$ cat src/rtl/decode_stage_pipe_if.sv
// Decode stage bus: fetch/writeback/execute-control inputs plus the registered ID/EX output bank.
// master = surrounding pipeline (fetch, execute, writeback); slave = decode_stage_pipe.
interface decode_stage_pipe_if #(
  parameter int XLEN   = 16,
  parameter int REG_AW = 4
);
  logic              in_valid;
  logic [XLEN-1:0]   pc_in;
  logic [XLEN-1:0]   IPCP2;
  logic [15:0]       ir_in;
  logic              stall_in;
  logic              flush_in;
  logic              rf_write;
  logic [REG_AW-1:0] loadAddr;
  logic [XLEN-1:0]   loadData;

  logic              out_valid, RegWrite, ALUSrc, MemWrite, MemRead, RegStore;
  logic [2:0]        ALUOp;
  logic [XLEN-1:0]   OPCP2, Arg1, Arg2, Arg3, Imm, new_pc;
  logic [REG_AW-1:0] Rs1, Rs2, Rd;
  logic              jump, stall_out;

  modport master (
    output in_valid, pc_in, IPCP2, ir_in, stall_in, flush_in, rf_write, loadAddr, loadData,
    input  out_valid, RegWrite, ALUSrc, MemWrite, MemRead, RegStore, ALUOp,
           OPCP2, Arg1, Arg2, Arg3, Imm, new_pc, Rs1, Rs2, Rd, jump, stall_out
  );

  modport slave (
    input  in_valid, pc_in, IPCP2, ir_in, stall_in, flush_in, rf_write, loadAddr, loadData,
    output out_valid, RegWrite, ALUSrc, MemWrite, MemRead, RegStore, ALUOp,
           OPCP2, Arg1, Arg2, Arg3, Imm, new_pc, Rs1, Rs2, Rd, jump, stall_out
  );
endinterface

$ cat src/rtl/decode_stage_pipe.sv
// ID stage: 16-bit decode, register file, branch/jump resolve, load-use interlock, ID/EX bank.
// Optional write-first register file bypass is enabled by defining DECODE_FWD_EN.
module decode_stage_pipe #(
  parameter int XLEN   = 16,
  parameter int REG_AW = 4
) (
  input  logic               clk,
  input  logic               reset,
  decode_stage_pipe_if.slave bus
);
  localparam int NREG = 2**REG_AW;
`ifdef DECODE_FWD_EN
  localparam bit FWD_EN = 1'b1;
`else
  localparam bit FWD_EN = 1'b0;
`endif

  typedef struct packed {
    logic              valid;
    logic              reg_write;
    logic              alu_src;
    logic              mem_write;
    logic              mem_read;
    logic              reg_store;
    logic [2:0]        alu_op;
    logic [XLEN-1:0]   opcp2;
    logic [XLEN-1:0]   arg1;
    logic [XLEN-1:0]   arg2;
    logic [XLEN-1:0]   arg3;
    logic [XLEN-1:0]   imm;
    logic [XLEN-1:0]   new_pc;
    logic [REG_AW-1:0] rs1;
    logic [REG_AW-1:0] rs2;
    logic [REG_AW-1:0] rd;
    logic              jump;
  } bank_t;

  bank_t                     bank_q, bank_d, dec;
  logic [NREG-1:0][XLEN-1:0] rf_q, rf_d;
  logic [3:0]                op;
  logic [REG_AW-1:0]         rd_i, rs1_i, rs2_i;
  logic [XLEN-1:0]           imm4, imm8, br_tgt, jal_tgt;
  logic                      hazard;

  // r0 is hardwired to zero, so it masks any bypass as well.
  function automatic logic [XLEN-1:0] rf_read(
    input logic [NREG-1:0][XLEN-1:0] rf,
    input logic [REG_AW-1:0]         idx,
    input logic                      we,
    input logic [REG_AW-1:0]         wa,
    input logic [XLEN-1:0]           wd
  );
    logic [XLEN-1:0] v;
    v = rf[idx];
    if (FWD_EN && we && (wa == idx)) v = wd;
    if (idx == '0) v = '0;
    return v;
  endfunction

  always_comb begin
    op      = bus.ir_in[15:12];
    rd_i    = bus.ir_in[8 +: REG_AW];
    rs1_i   = bus.ir_in[4 +: REG_AW];
    rs2_i   = bus.ir_in[0 +: REG_AW];
    imm4    = {{(XLEN-4){bus.ir_in[3]}}, bus.ir_in[3:0]};
    imm8    = {{(XLEN-8){bus.ir_in[7]}}, bus.ir_in[7:0]};
    br_tgt  = bus.pc_in + (imm4 << 1);
    jal_tgt = bus.pc_in + (imm8 << 1);

    dec        = '0;
    dec.valid  = 1'b1;
    dec.opcp2  = bus.IPCP2;
    dec.rs1    = rs1_i;
    dec.rs2    = rs2_i;
    dec.rd     = rd_i;
    dec.arg1   = rf_read(rf_q, rs1_i, bus.rf_write, bus.loadAddr, bus.loadData);
    dec.arg2   = rf_read(rf_q, rs2_i, bus.rf_write, bus.loadAddr, bus.loadData);
    dec.arg3   = rf_read(rf_q, rd_i,  bus.rf_write, bus.loadAddr, bus.loadData);
    dec.new_pc = bus.pc_in;

    case (op)
      4'h1, 4'h2, 4'h3, 4'h4, 4'h5, 4'h6, 4'h7: begin
        dec.reg_write = 1'b1;
        dec.alu_op    = op[2:0];
      end
      4'h8: begin
        dec.reg_write = 1'b1; dec.alu_src = 1'b1; dec.alu_op = 3'd1; dec.imm = imm4;
      end
      4'h9: begin
        dec.reg_write = 1'b1; dec.mem_read = 1'b1; dec.alu_src = 1'b1;
        dec.alu_op    = 3'd1; dec.imm = imm4;
      end
      4'hA: begin
        dec.mem_write = 1'b1; dec.reg_store = 1'b1; dec.alu_src = 1'b1;
        dec.alu_op    = 3'd1; dec.imm = imm4;
      end
      4'hB: if (dec.arg3 == dec.arg1) begin dec.jump = 1'b1; dec.new_pc = br_tgt; end
      4'hC: if (dec.arg3 != dec.arg1) begin dec.jump = 1'b1; dec.new_pc = br_tgt; end
      4'hD: begin dec.reg_write = 1'b1; dec.jump = 1'b1; dec.new_pc = jal_tgt; end
      4'hE: begin dec.jump = 1'b1; dec.new_pc = dec.arg1; end
      4'hF: begin
        dec.reg_write = 1'b1; dec.alu_src = 1'b1;
        dec.imm       = {bus.ir_in[7:0], {(XLEN-8){1'b0}}};
      end
      default: ;
    endcase
  end

  // A load in the bank whose destination feeds the incoming instruction costs one bubble.
  assign hazard = bank_q.valid & bank_q.mem_read & (bank_q.rd != '0) & bus.in_valid &
                  ((bank_q.rd == rs1_i) | (bank_q.rd == rs2_i) | (bank_q.rd == rd_i));

  always_comb begin
    bank_d = bank_q;
    if (bus.flush_in)                                   bank_d = '0;
    else if (bus.stall_in)                              bank_d = bank_q;
    else if (hazard || bank_q.jump || !bus.in_valid)    bank_d = '0;
    else                                                bank_d = dec;
  end

  always_comb begin
    rf_d = rf_q;
    if (bus.rf_write && (bus.loadAddr != '0)) rf_d[bus.loadAddr] = bus.loadData;
  end

  always_ff @(posedge clk) begin
    if (reset) begin
      bank_q <= '0;
      rf_q   <= '0;
    end else begin
      bank_q <= bank_d;
      rf_q   <= rf_d;
    end
  end

  assign bus.stall_out = bus.stall_in | hazard;
  assign bus.out_valid = bank_q.valid;
  assign bus.RegWrite  = bank_q.reg_write;
  assign bus.ALUSrc    = bank_q.alu_src;
  assign bus.MemWrite  = bank_q.mem_write;
  assign bus.MemRead   = bank_q.mem_read;
  assign bus.RegStore  = bank_q.reg_store;
  assign bus.ALUOp     = bank_q.alu_op;
  assign bus.OPCP2     = bank_q.opcp2;
  assign bus.Arg1      = bank_q.arg1;
  assign bus.Arg2      = bank_q.arg2;
  assign bus.Arg3      = bank_q.arg3;
  assign bus.Imm       = bank_q.imm;
  assign bus.new_pc    = bank_q.new_pc;
  assign bus.Rs1       = bank_q.rs1;
  assign bus.Rs2       = bank_q.rs2;
  assign bus.Rd        = bank_q.rd;
  assign bus.jump      = bank_q.jump;
endmodule

$ cat src/flat_wrapper.sv
// flat-port wrapper written by rule: the top's interface ports become plain ports
module decode_stage_pipe_flat 
#(
  parameter int XLEN   = 16,
  parameter int REG_AW = 4
)
  (clk, reset, bus_in_valid, bus_pc_in, bus_IPCP2, bus_ir_in, bus_stall_in, bus_flush_in, bus_rf_write, bus_loadAddr, bus_loadData, bus_out_valid, bus_RegWrite, bus_ALUSrc, bus_MemWrite, bus_MemRead, bus_RegStore, bus_ALUOp, bus_OPCP2, bus_Arg1, bus_Arg2, bus_Arg3, bus_Imm, bus_new_pc, bus_Rs1, bus_Rs2, bus_Rd, bus_jump, bus_stall_out);
  decode_stage_pipe_if #(.XLEN(XLEN), .REG_AW(REG_AW)) bus_i ();
  input  logic clk;
  input  logic reset;
  input wire logic [$bits(bus_i.in_valid)-1:0] bus_in_valid;
  input wire logic [$bits(bus_i.pc_in)-1:0] bus_pc_in;
  input wire logic [$bits(bus_i.IPCP2)-1:0] bus_IPCP2;
  input wire logic [$bits(bus_i.ir_in)-1:0] bus_ir_in;
  input wire logic [$bits(bus_i.stall_in)-1:0] bus_stall_in;
  input wire logic [$bits(bus_i.flush_in)-1:0] bus_flush_in;
  input wire logic [$bits(bus_i.rf_write)-1:0] bus_rf_write;
  input wire logic [$bits(bus_i.loadAddr)-1:0] bus_loadAddr;
  input wire logic [$bits(bus_i.loadData)-1:0] bus_loadData;
  output wire logic [$bits(bus_i.out_valid)-1:0] bus_out_valid;
  output wire logic [$bits(bus_i.RegWrite)-1:0] bus_RegWrite;
  output wire logic [$bits(bus_i.ALUSrc)-1:0] bus_ALUSrc;
  output wire logic [$bits(bus_i.MemWrite)-1:0] bus_MemWrite;
  output wire logic [$bits(bus_i.MemRead)-1:0] bus_MemRead;
  output wire logic [$bits(bus_i.RegStore)-1:0] bus_RegStore;
  output wire logic [$bits(bus_i.ALUOp)-1:0] bus_ALUOp;
  output wire logic [$bits(bus_i.OPCP2)-1:0] bus_OPCP2;
  output wire logic [$bits(bus_i.Arg1)-1:0] bus_Arg1;
  output wire logic [$bits(bus_i.Arg2)-1:0] bus_Arg2;
  output wire logic [$bits(bus_i.Arg3)-1:0] bus_Arg3;
  output wire logic [$bits(bus_i.Imm)-1:0] bus_Imm;
  output wire logic [$bits(bus_i.new_pc)-1:0] bus_new_pc;
  output wire logic [$bits(bus_i.Rs1)-1:0] bus_Rs1;
  output wire logic [$bits(bus_i.Rs2)-1:0] bus_Rs2;
  output wire logic [$bits(bus_i.Rd)-1:0] bus_Rd;
  output wire logic [$bits(bus_i.jump)-1:0] bus_jump;
  output wire logic [$bits(bus_i.stall_out)-1:0] bus_stall_out;
  assign bus_i.in_valid = bus_in_valid;
  assign bus_i.pc_in = bus_pc_in;
  assign bus_i.IPCP2 = bus_IPCP2;
  assign bus_i.ir_in = bus_ir_in;
  assign bus_i.stall_in = bus_stall_in;
  assign bus_i.flush_in = bus_flush_in;
  assign bus_i.rf_write = bus_rf_write;
  assign bus_i.loadAddr = bus_loadAddr;
  assign bus_i.loadData = bus_loadData;
  assign bus_out_valid = bus_i.out_valid;
  assign bus_RegWrite = bus_i.RegWrite;
  assign bus_ALUSrc = bus_i.ALUSrc;
  assign bus_MemWrite = bus_i.MemWrite;
  assign bus_MemRead = bus_i.MemRead;
  assign bus_RegStore = bus_i.RegStore;
  assign bus_ALUOp = bus_i.ALUOp;
  assign bus_OPCP2 = bus_i.OPCP2;
  assign bus_Arg1 = bus_i.Arg1;
  assign bus_Arg2 = bus_i.Arg2;
  assign bus_Arg3 = bus_i.Arg3;
  assign bus_Imm = bus_i.Imm;
  assign bus_new_pc = bus_i.new_pc;
  assign bus_Rs1 = bus_i.Rs1;
  assign bus_Rs2 = bus_i.Rs2;
  assign bus_Rd = bus_i.Rd;
  assign bus_jump = bus_i.jump;
  assign bus_stall_out = bus_i.stall_out;
  decode_stage_pipe #(.XLEN(XLEN), .REG_AW(REG_AW)) u_core (.clk(clk), .reset(reset), .bus(bus_i));
endmodule
$ cat config.mk
export PLATFORM = ihp-sg13g2
export DESIGN_NAME = decode_stage_pipe_flat
export DESIGN_NICKNAME = d
export VERILOG_FILES = /design/src/rtl/decode_stage_pipe_if.sv /design/src/rtl/decode_stage_pipe.sv /design/src/flat_wrapper.sv
export SDC_FILE = /design/constraint.sdc
export NUM_CORES = 1
export LEC_CHECK = 0
export BUFFER_PORTS_ARGS = -buffer_cell sg13g2_buf_1
export CORE_MARGIN = 18
export CORE_UTILIZATION = 50
export DETAILED_ROUTE_END_ITERATION = 8
export PLACE_DENSITY = 0.72
export SYNTH_ARGS = -nofsm -noshare
export SYNTH_HDL_FRONTEND = slang
export SYNTH_SLANG_ARGS = --single-unit
$ cat constraint.sdc
create_clock -name clk -period 2.4 [get_ports clk]
set_clock_uncertainty 0.05 [all_clocks]
set_input_delay 0.72 -clock clk [delete_from_list [all_inputs] [get_ports clk]]
set_output_delay 0.72 -clock clk [all_outputs]
set_load 0.03 [all_outputs]
# After elaboration in Yosys (flattened, before gate mapping)
# Index checks and enable logic that the tools add are counted.
[totals] input_bits=74 reg_bits=374 output_inout_bits=119
[classes] eq_ne=20 bitwise_logic=7 muxes=25 order_cmp=5 add_sub_neg=2 reduce_logical=16
[op_table] operator="256-bit bitwise mux" count=1
[op_table] operator="16-bit binary-select mux with 4-bit select" count=3
[op_table] operator="16-bit 2-to-1 mux" count=9
[op_table] operator="118-bit 2-to-1 mux" count=1
[op_table] operator="16-bit demux with 4-bit select" count=1
[op_table] operator="16-bit case mux with 4 select lines" count=1
[op_table] operator="16-bit adder" count=2
[op_table] operator="4-bit == test (second input constant)" count=8
[op_table] operator="16-bit case mux with 2 select lines" count=1
[op_table] operator="4-bit by 5-bit less-than comparator with 1-bit output (second input constant)" count=4
[op_table] operator="16-bit == test" count=1
[op_table] operator="4-bit by 3-bit == test with 1-bit output (second input constant)" count=4
[op_table] operator="16-bit inequality test" count=1
[op_table] operator="4-bit == test" count=3
[op_table] operator="4-bit zero test" count=3
[op_table] operator="11-bit OR reduction" count=1
[op_table] operator="4-bit by 2-bit == test with 1-bit output (second input constant)" count=2
[op_table] operator="4-bit nonzero test" count=2
[op_table] operator="7-bit OR reduction" count=1
[op_table] operator="1-bit 2-to-1 mux" count=6
[op_table] operator="3-bit case mux with 2 select lines" count=1
[op_table] operator="1-bit AND" count=4
[op_table] operator="4-bit by 1-bit == test with 1-bit output (second input constant)" count=1
[op_table] operator="4-bit by 1-bit >= comparator with 1-bit output (second input constant)" count=1
[op_table] operator="8 further kinds" count=13

# Logic depth before layout (Yosys ltp)
# Gate-level depths: netlist of run 1.
[depth] word_depth=7 depth_mapped=17 mapped_depth_nobuf=10

# Worst setup path after synthesis of run 1
# Ideal clock, no wire load.
[synth_timing] kind="input-to-reg" start="input port bus_ir_in[8]" end="register u_core.bank_q, in the netlist u_core.bus.new_pc[4]" setup_time_ps=127 cell_stages=14 setup_slack_ps=-215 n_path_buf=4 required_ps=2223 arrival_time_ps=2438 cell_sequence="buf_8 > buf_8 > mux4_1 > inv_1 > mux4_1 > and3_1 > or4_1 > or4_1 > buf_4 > o21ai_1 > nand3_1 > buf_4 > a221oi_1 > a21oi_1"
[synth_via] elab_chain_len=7
[synth_lines] element="from (decl)" line="flat_wrapper.sv:14" source="input wire logic [$bits(bus_i.ir_in)-1:0] bus_ir_in;"
[synth_lines] element="16-bit binary-select mux with 4-bit select" line="decode_stage_pipe.sv:54" source="v = rf[idx];"
[synth_lines] element="16-bit 2-to-1 mux (not written as such)" line="decode_stage_pipe.sv:54"
[synth_lines] element="16-bit 2-to-1 mux" line="decode_stage_pipe.sv:56" source="if (idx == '0) v = '0;"
[synth_lines] element="16-bit inequality test / 16-bit == test (equally long branches)" line="decode_stage_pipe.sv:98, decode_stage_pipe.sv:97"
[synth_lines] element="16-bit 2-to-1 mux (on tied branches)" line="decode_stage_pipe.sv:98, decode_stage_pipe.sv:97"
[synth_lines] element="16-bit case mux with 4 select lines" line="decode_stage_pipe.sv:81" source="case (op)"
[synth_lines] element="118-bit 2-to-1 mux (*)" line="decode_stage_pipe.sv:117" source="else if (hazard || bank_q.jump || !bus.in_valid) bank_d = '0;"
[synth_lines] element="to (signal assigned)" line="decode_stage_pipe.sv:131" source="bank_q <= bank_d;"
[synth_lines] element="to (decl)" line="decode_stage_pipe.sv:38" source="bank_t bank_q, bank_d, dec;"
# Every way passes the cells marked *; elsewhere a longest branch is shown, timed or not. The select of a mux whose other input is x is not followed.
# A chain may end at the register's enable or synchronous reset.

# Worst setup path in the final report of run 1
[layout_timing] start="input port bus_ir_in[4]" end="register u_core.bank_q, in the netlist u_core.bus.new_pc[6]"
[layout_via] elab_chain_len=7
[layout_lines] element="16-bit binary-select mux with 4-bit select / 4-bit == test (equally long branches)" line="decode_stage_pipe.sv:54, decode_stage_pipe.sv:111"
[layout_lines] element="16-bit 2-to-1 mux (not written as such) / 1-bit bitwise OR (equally long branches)" line="decode_stage_pipe.sv:54, decode_stage_pipe.sv:111"
[layout_lines] element="16-bit 2-to-1 mux / 1-bit bitwise OR (equally long branches)" line="decode_stage_pipe.sv:56, decode_stage_pipe.sv:111"
[layout_lines] element="16-bit inequality test, or another cell as far along" line="decode_stage_pipe.sv:98" source="4'hC: if (dec.arg3 != dec.arg1) begin dec.jump = 1'b1; dec.new_pc = br_tgt; end"
[layout_lines] element="16-bit 2-to-1 mux, or another cell as far along" line="decode_stage_pipe.sv:98"
[layout_lines] element="16-bit case mux with 4 select lines / 1-bit logical OR (equally long branches)" line="decode_stage_pipe.sv:81, decode_stage_pipe.sv:117"
[layout_lines] element="118-bit 2-to-1 mux (*)" line="decode_stage_pipe.sv:117"
# Marked as above.

==> reports/results.ini, run 1 <==
[sta]
worst_slew_pin_slew_ps = 681
layout_min_cycle_time_ps = 2770
max_freq_ghz = 0.361
hold_viol = 0
slew_headroom = 0.728
rsz0062_at_grt = true
setup_violations = 18
min_period_over_period = 1.15
fin_ws_ps = -369
drv_fanout = 0
slew_violations = 0

[setup_path]
worstPathMaxFanout = 8
required_ps = 2490
critical-path-max-stage-delay_ps = 250
worst_path_max_delay_cell = nor4_2
critical_path_class = in2reg
rr_worst_depth = 14
path_cells = buf_16 > buf_16 > nor2b_2 > buf_2 > a221oi_1 > nor3_1 > nor4_2 > or4_1 > nor4_2 > buf_2 > buf_8 > a21oi_2 > o21ai_1 > nand2_1 > a221oi_1
timing.reg2reg.setup_slack_ps = 20
endpoint_kind = flop
start_kind = input port
cp_data_arrival_time_ps = 2860
r2r_end = u_core.bus.new_pc[6]$_SDFFE_PP0N_
reg2reg_from = u_core.rf_q[110]$_SDFFE_PP0P_

[clock_tree]
numCtsBuffers = 54
cts_tree = built
clock_sinks = 353
cts_hold_buf = 0
cts_buffer_depth = 3
clock_latency_ps = 290
htreeDepth = 3
clkSlewWorstSetupHoldPaths_ps = 30
clockRootBuffer = buf_16

[yosys]
yosys.cell_count.top_type = nand2_1
synth_ff_type = dfrbpq_1
synthTopCellsByArea = dfrbpq_1 41%, mux4_1 13%, nand2_1 9.7%, a21oi_1 6.5%, buf_1 4.1%
post_synth.cell_area_avg_um2 = 16.3
synthTopCellsByCount = 568 x nand2_1, 353 x dfrbpq_1, 306 x a21oi_1
yosysTopAreaCell = dfrbpq_1
synth-seq-area-share = 0.407
synthCells = 2602
syn_area_um2 = 42500
synth.distinct_cells = 38
ys_warn_count = 1
synth_top_area_share = 0.407
synth_seq_cells = 353

[placement]
place_area_um2 = 49000
place_congestion = 0.583
port_buffers = 192
dp_cells = 3430
hpwl_mm = 103

[grt]
grt_pass1_wl_mm = 184
grt_overflow = 0
track_usage = 0.150
grt_max_degree = 9
grt_pass1_vias = 22800
antenna_found_initial = 0

[route]
wl_per_cell_um = 35.9
wl_metal2_mm = 58.2
route.metal3.wl_mm = 56.7
vias = 24300
vias_per_cell = 6.81
routed_wl_mm = 128
drc_errors = 0
metal4WireLength_mm = 12.8
drt_iter0_drc = 2259
routed.top_layer = Metal5
drtPass1Iterations = 5
antenna_left = 0

[pwr]
power.total_uw = 15200
power.density_nw_per_um2 = 285
vdd_ir_drop_max_mv = 22.4
leakagePower_uw = 2.23

[final_layout]
regArea_um2 = 17300
final_area_um2 = 53200
fillers = 4125
syn2layout_area_growth_pct = 25.2
n_antenna_cell = 0
multi_input_area_um2 = 21900
layout.nets = 3643
fin_cells = 3572
drive_gt1_frac = 0.0882

[run_status]
run_status = finished, violations left
failed_checks = setup timing

[floorplanning]
die_y_um = 328
die_width_um = 328
coreArea_um2 = 83700
ios = 193
num_rows = 76
taps = 0
start_util = 0.508
dieArea_um2 = 107000

[job]
maxCapViolCount = 0

[min_path]
holdPathStages = 2
min-delay-start = u_core.bus.new_pc[8]$_SDFFE_PP0N_
min_path_type = reg2reg
worstHoldEndpoint = u_core.bus.new_pc[8]$_SDFFE_PP0N_

==> worst max-delay path by stage <==
stage / end / from / cells past startpoint / slack, ps
finish: u_core.bus.new_pc[6]$_SDFFE_PP0N_ / bus_ir_in[4] / 15 / -370
global route: u_core.bus.new_pc[8]$_SDFFE_PP0N_ / bus_ir_in[4] / 16 / -390
CTS: u_core.bus.new_pc[13]$_SDFFE_PP0N_ / bus_ir_in[8] / 16 / -220
detailed placement: u_core.bus.new_pc[15]$_SDFFE_PP0N_ / bus_ir_in[8] / 16 / -800
global placement: u_core.bus.new_pc[15]$_SDFFE_PP0N_ / bus_ir_in[8] / 16 / -810
floorplan: u_core.bus.new_pc[4]$_SDFFE_PP0N_ / bus_ir_in[8] / 14 / -190
==> state kept, by name (all words and copies together) (netlist names), 12 cells and up <==
register and flops:
u_core.bus.Imm 12, u_core.bus.Arg3 16, u_core.bus.Arg1 16, u_core.bus.new_pc 16, u_core.bus.OPCP2 16, u_core.rf_q 240, u_core.bus.Arg2 16
==> logic make-up (layout without fill, tap and decap cells) <==
| family | after synthesis | in the layout | share of synthesized area |
|---|---|---|---|
| other | 1 | 353 | 0.000171 |
| XOR/XNOR | 29 | 29 | 0.00990 |
| flip-flops | 353 | 353 | 0.407 |
| multiplexers | 239 | 239 | 0.169 |
| AND/OR/NAND/NOR | 1034 | 1034 | 0.196 |
| buffers and inverters | 371 | 989 | 0.0807 |
| AO/OA/AOI/OAI | 575 | 575 | 0.137 |
==> worst max-delay path, delay by kind of cell <==
family	cells	cell delay (ps)
and+or+nand+nor	6	1010
buffers and inverters	5	580
AOI/OAI and AO/OA	4	540
==> power by group <==
part           switching (uW)  internal, uW
Sequential               54.4          8070
Clock                    1870          3510
Combinational             878           772
==> routing by layer <==
layer / up-vias / GRT usage
Metal5: - / 0.000542
Metal4: 52 / 0.0167
Metal3: 1656 / 0.238
Metal1: 11200 / -
Metal2: 11400 / 0.361
==> metrics by stage <==
step	util	TNS, ps	setup slack, ps	hold WS [ps]
after floorplan	-	-1720	-188	245
after global placement	0.585	-37270	-814	231
after detailed placement	0.585	-45800	-803	234
after CTS	0.629	-3010	-217	241
after global routing	0.636	-5540	-391	255
final	0.636	-5450	-369	241
==> timing repair <==
action | 4_1_cts | 5_1_grt
setup buffers | 56 | 56
endpoints found under the hold margin | 0 | 0
setup endpoints to repair | 75 | 47
pin swaps | 46 | 49
resized for setup | 73 | 48
==> cells in the final DEF, fill, tap and decap left out, types with 28 or more instances in the layout <==
| cell type | netlist | final |
|---|---|---|
| buf_1 | 241 | 664 |
| nand2_1 | 568 | 563 |
| dfrbpq_1 | 353 | 353 |
| tiehi | 1 | 353 |
| a21oi_1 | 306 | 299 |
| nor2_1 | 188 | 184 |
| mux4_1 | 143 | 143 |
| a22oi_1 | 138 | 138 |
| buf_2 | 25 | 102 |
| mux2_1 | 96 | 93 |
| buf_16 | 5 | 79 |
| o21ai_1 | 61 | 61 |
| buf_8 | 31 | 57 |
| a221oi_1 | 55 | 55 |
| inv_1 | 54 | 54 |
| nor2b_1 | 39 | 36 |
| and2_1 | 34 | 33 |
| nand3_1 | 33 | 33 |
| buf_4 | 13 | 30 |
| nand2b_1 | 28 | 28 |
==> layout make-up <==
class | count | area share
Clock inverter | 1 | 0.000102
Sequential cell | 353 | 0.325
Timing Repair Buffer | 874 | 0.159
Inverter | 56 | 0.00583
Tie cell | 353 | 0.0481
Multi-Input combinational cell | 1877 | 0.412
Clock buffer | 58 | 0.0494
Power figures use the tool's default switching activity.
==> run 2: changes to the inputs <==
GPL_ROUTABILITY_DRIVEN = 0   (was default)
TNS_END_PERCENT = 50   (was default)
==> run 2 against run 1 <==
Against the previous run:
- the flow still finishes with violations (setup timing)
- clock power is essentially flat
- design area shrank 0.47%
- critical path depth grew 1
- non-clock buffer count shrank 18
- hold slack gained 19 ps
- maximum frequency grew 0.58%
- routed wire length grew 2.1%
- cell count shrank 0.45%
- power is essentially flat
- core utilization shrank 0.30 points
==> reports/results.ini, run 2 (synthesis results as in run 1) <==
[route]
routed_wl_mm = 131
antenna_left = 0
drt_iter0_drc = 2533
drtPass1Iterations = 5
drc_errors = 0
vias_per_cell = 6.87
vias = 24400
wl_per_cell_um = 36.8

[placement]
port_buffers = 192
place_area_um2 = 48900
hpwl_mm = 104

[setup_path]
worstPathMaxFanout = 8
reg2reg_from = u_core.rf_q[101]$_SDFFE_PP0P_
start_kind = input port
critical_path_class = in2reg
endpoint_kind = flop
r2r_end = u_core.bus.new_pc[5]$_SDFFE_PP0N_
rr_worst_depth = 12
timing.reg2reg.setup_slack_ps = 90
required_ps = 2490
cp_data_arrival_time_ps = 2850

[min_path]
min-delay-start = u_core.bus.new_pc[10]$_SDFFE_PP0N_
worstHoldEndpoint = u_core.bus.new_pc[10]$_SDFFE_PP0N_
min_path_type = reg2reg
holdPathStages = 2

[final_layout]
drive_gt1_frac = 0.0850
regMostFlops = u_core.rf_q
largest_register_ffs = 240
final_common_cell = buf_1
most-common-layout-cells = 646 x buf_1, 566 x nand2_1, 353 x dfrbpq_1, 353 x tiehi, 301 x a21oi_1
syn2layout_area_growth_pct = 24.6
fillers = 4138
postLayoutCoreUtil = 0.633
final_area_um2 = 53000
layout.nets = 3625

[clock_tree]
clockRootBuffer = buf_16
numCtsBuffers = 54
cts_hold_buf = 0
clock_latency_ps = 290
cts_tree = built
clkSlewWorstSetupHoldPaths_ps = 30
cts_buffer_depth = 3
clock_sinks = 353
htreeDepth = 3

[floorplanning]
die_y_um = 328
taps = 0
num_rows = 76
start_util = 0.508
coreArea_um2 = 83700
dieArea_um2 = 107000
die_width_um = 328
ios = 193

[pwr]
power.density_nw_per_um2 = 286
power.share.sequential = 0.535
swShare = 0.186
clkPwrFrac = 0.356
vdd_ir_drop_max_mv = 16.4
leakagePower_uw = 2.25
p_int_uw = 12300
p_switching_uw = 2820
combPwrFrac = 0.109

[sta]
max_freq_ghz = 0.363
min_period_over_period = 1.15
worst_slew_pin_slew_ps = 474
rsz0062_at_grt = true
slew_headroom = 0.811
hold_viol = 0
setup_violations = 17
fin_ws_ps = -353
timing.hold.ws_ps = 259
slew_violations = 0
layout_min_cycle_time_ps = 2750
drv_fanout = 0

[run_status]
failed_checks = setup timing
run_status = finished, violations left

[grt]
grt_pass1_vias = 23000
grt_max_degree = 9
grt_pass1_wl_mm = 189
grt_overflow = 0
antenna_found_initial = 3
track_usage = 0.155

[job]
maxCapViolCount = 0

run 2: cell count changes in the layout (fill, tap and decap cells not counted), moves of 3 or more:
cell | previous run | this run
buf_1 | 664 | 646
buf_8 | 57 | 43
buf_4 | 30 | 41
nor2_1 | 184 | 188
nor2_2 | 4 | 0
mux2_1 | 93 | 96
mux2_2 | 3 | 0
nand2_1 | 563 | 566
nand2_2 | 7 | 4
run 2: repair_timing:
item	CTS	global route
setup endpoints to repair	82	84
gates resized for setup	87	23
pin swaps	45	37
setup buffers	57	17
cloned	0	0
run 2: final cells by class:
cell class,count,area (um^2),share of cell area
Timing Repair Buffer,856,8280,0.156
Multi-Input combinational cell,1877,21900,0.413
Inverter,56,312,0.00589
Antenna cell,2,10.9,0.000206
Clock buffer,58,2630,0.0497
Sequential cell,353,17300,0.326
Tie cell,353,2560,0.0484
Clock inverter,1,5.44,0.000103
run 2: worst max-delay path, cell delays in order:
cell,delay [ps]
buf_16,60
buf_16,70
buf_1,90
mux4_1,240
nor2b_1,70
o21ai_1,90
buf_2,100
buf_1,80
and3_1,80
or4_1,240
or4_1,300
o21ai_1,190
nand2_2,120
buf_1,90
a221oi_1,180
a221oi_1,130
run 2: worst max-delay path by stage:
stage / startpoint / end / slack, ps / cells past startpoint
6_report: bus_ir_in[4] / u_core.bus.new_pc[5]$_SDFFE_PP0N_ / -350 / 16
5_1_grt: bus_ir_in[4] / u_core.bus.new_pc[8]$_SDFFE_PP0N_ / -390 / 16
4_1_cts: bus_ir_in[4] / u_core.bus.new_pc[8]$_SDFFE_PP0N_ / -200 / 16
3_5_place_dp: bus_ir_in[4] / u_core.bus.new_pc[4]$_SDFFE_PP0N_ / -720 / 13
3_3_place_gp: bus_ir_in[4] / u_core.bus.new_pc[8]$_SDFFE_PP0N_ / -660 / 14
2_1_floorplan: bus_ir_in[8] / u_core.bus.new_pc[4]$_SDFFE_PP0N_ / -190 / 14
run 2: stage by stage:
step                      cells  setup TNS, ps  total power [uW]  worst slack [ps]
after global placement     3429         -45730              9640              -664
after detailed placement   3429         -47080              9670              -716
after floorplan            2954          -1750              9180              -189
after CTS                  3544          -2600             15100              -203
final                      3556          -4870             15200              -353
after global routing       3556          -5500             15400              -390
run 2: layer usage:
| metal | part of all wire | wire, um | track usage |
|---|---|---|---|
| Metal2 | 0.45 | 58500 | 0.369 |
| Metal3 | 0.44 | 57000 | 0.240 |
| Metal4 | 0.11 | 14800 | 0.0269 |
| Metal5 | 0.0044 | 571 | 0.000765 |
run 2: power by group through the flow:
stage          logic [uW]  clock network, uW  registers, uW
2_1_floorplan        1000                  0           8180
3_3_place_gp         1460                  0           8180
3_5_place_dp         1490                  0           8180
4_1_cts              1580               5370           8120
5_1_grt              1740               5590           8120
6_report             1650               5400           8120
==> run 3: changes to the inputs <==
CORE_ASPECT_RATIO = 0.6   (was default)
CTS_BUF_LIST = sg13g2_buf_4 sg13g2_buf_8   (was default)
GPL_TIMING_DRIVEN = 0   (was default)
==> run 3 against run 2 <==
Against the previous run:
- the run still ends with setup timing unresolved
- power is 12% lower
- largest cell class unchanged
- core utilization is 1.1 points lower
- first-iteration DRC count fell by 6.9%
- sequential share of layout area grew 0.53 points
- setup slack worse by 180 ps
==> reports/results.ini, run 3 (synthesis results as in run 1) <==
[pwr]
power.density_nw_per_um2 = 256
leakagePower_uw = 2.30
vdd_ir_drop_max_mv = 9.22

[setup_path]
rr_worst_depth = 13
required_ps = 2540
endpoint_kind = flop
start_kind = input port
critical_path_class = in2reg
cp_data_arrival_time_ps = 3070
worstPathMaxFanout = 6

[final_layout]
layout.nets = 3552
regMostFlops = u_core.rf_q
n_antenna_cell = 0
fin_cells = 3481
final_common_cell = buf_1
drive_gt1_frac = 0.0839
final_area_um2 = 52100
largest_register_ffs = 240
syn2layout_area_growth_pct = 22.6
most-common-layout-cells = 595 x buf_1, 565 x nand2_1, 353 x dfrbpq_1, 353 x tiehi, 298 x a21oi_1

[clock_tree]
cts_buffer_depth = 3
htreeDepth = 3
clockRootBuffer = buf_8
clock_sinks = 353
clock_latency_ps = 350
cts_tree = built
clkSlewWorstSetupHoldPaths_ps = 30
numCtsBuffers = 54

[min_path]
holdPathStages = 2
min_path_type = reg2reg

[placement]
place_area_um2 = 47700
hpwl_mm = 132
port_buffers = 147
dp_cells = 3299

[route]
wl_per_cell_um = 45.3
drt_iter0_drc = 2359
antenna_left = 0
routed_wl_mm = 158
drc_errors = 0
drtPass1Iterations = 5
vias_per_cell = 7.17
vias = 25000

[sta]
max_freq_ghz = 0.341
fin_ws_ps = -531
rsz0062_at_grt = true
slew_headroom = 0.771
min_period_over_period = 1.22
worst_slew_pin_slew_ps = 574
setup_tns_ps = -7860
slew_violations = 0
setup_violations = 28
layout_min_cycle_time_ps = 2930
hold_viol = 0
drv_fanout = 0

[floorplanning]
die_y_um = 262
die_width_um = 412
num_rows = 59
taps = 0
coreArea_um2 = 83800
dieArea_um2 = 108000
start_util = 0.507
ios = 193

[grt]
grt_max_degree = 9
track_usage = 0.183
grt_overflow = 0
grt_pass1_vias = 23700
grt_pass1_wl_mm = 214
antenna_found_initial = 0

[run_status]
failed_checks = setup timing
run_status = finished, violations left

[job]
maxCapViolCount = 0

==> run 3: changes by cell type in the layout (fill, tap and decap cells not counted), moves of 3 or more <==
cell     change
buf_2       -46
inv_1        -3
buf_1       -51
a21oi_1      -3
nor3_2       +3
buf_16      -37
nor3_1       -3
buf_8       +75
nor2_2       +4
a21oi_2      +3
nor2_1       -4
buf_4       -15
==> run 3: stage by stage <==
step                hold WS [ps]  utilization  setup slack [ps]  power (uW)
floorplan                    245            -              -189        9180
global placement             234        0.551              -939        9570
detailed placement           229        0.569             -1980        9740
CTS                          238        0.616              -302       13200
global route                 264        0.622              -509       13500
finish                       236        0.622              -531       13300
==> run 3: worst max-delay path: stages <==
cell	delay, ps
buf_16	50
buf_16	60
buf_16	70
buf_16	70
buf_16	70
buf_16	70
buf_16	70
buf_1	110
buf_2	110
mux4_1	240
and3_1	100
or4_1	260
or4_1	240
buf_8	110
nor3_2	220
o21ai_1	180
buf_1	100
o21ai_1	90
nand3_1	100
==> run 3: power breakdown <==
part,internal [uW],switching [uW]
Sequential,8040,68.3
Combinational,822,1030
Clock,1760,1600
Total,10600,2700
==> run 3: final timing paths <==
path,end,slack [ps],startpoint
worst max-delay path,u_core.bus.new_pc[14]$_SDFFE_PP0N_,-530,bus_ir_in[10]
worst min-delay path,u_core.bus.new_pc[10]$_SDFFE_PP0N_,240,u_core.bus.new_pc[10]$_SDFFE_PP0N_
worst max register to register,u_core.bus.new_pc[14]$_SDFFE_PP0N_,-120,u_core.rf_q[24]$_SDFFE_PP0P_
worst min register to register,u_core.bus.new_pc[10]$_SDFFE_PP0N_,240,u_core.bus.new_pc[10]$_SDFFE_PP0N_
==> run 3: cell type report <==
type | instances | area (um^2)
multi-input combinational | 1877 | 21900
buffer | 315 | 3770
tie | 353 | 2560
clock inverter | 2 | 23.6
sequential | 353 | 17300
inverter | 56 | 321
timing repair buffer | 468 | 4880
fill | 4183 | 31700
clock buffer | 57 | 1340
==> run 3: per-layer routing <==
metal / vias up / GRT usage / routed length [um]
Metal1: 11000 / - / -
Metal2: 11300 / 0.326 / 54800
Metal3: 2181 / 0.331 / 75400
Metal4: 506 / 0.0208 / 13600
Metal5: - / 0.0473 / 13800
==> run 3: timing repair <==
action	CTS	global route
endpoints found under the setup margin	114	80
hold endpoints to repair	0	0
pin swaps	64	60
gates resized for setup	241	56
hold buffers	0	0
setup buffers	108	34
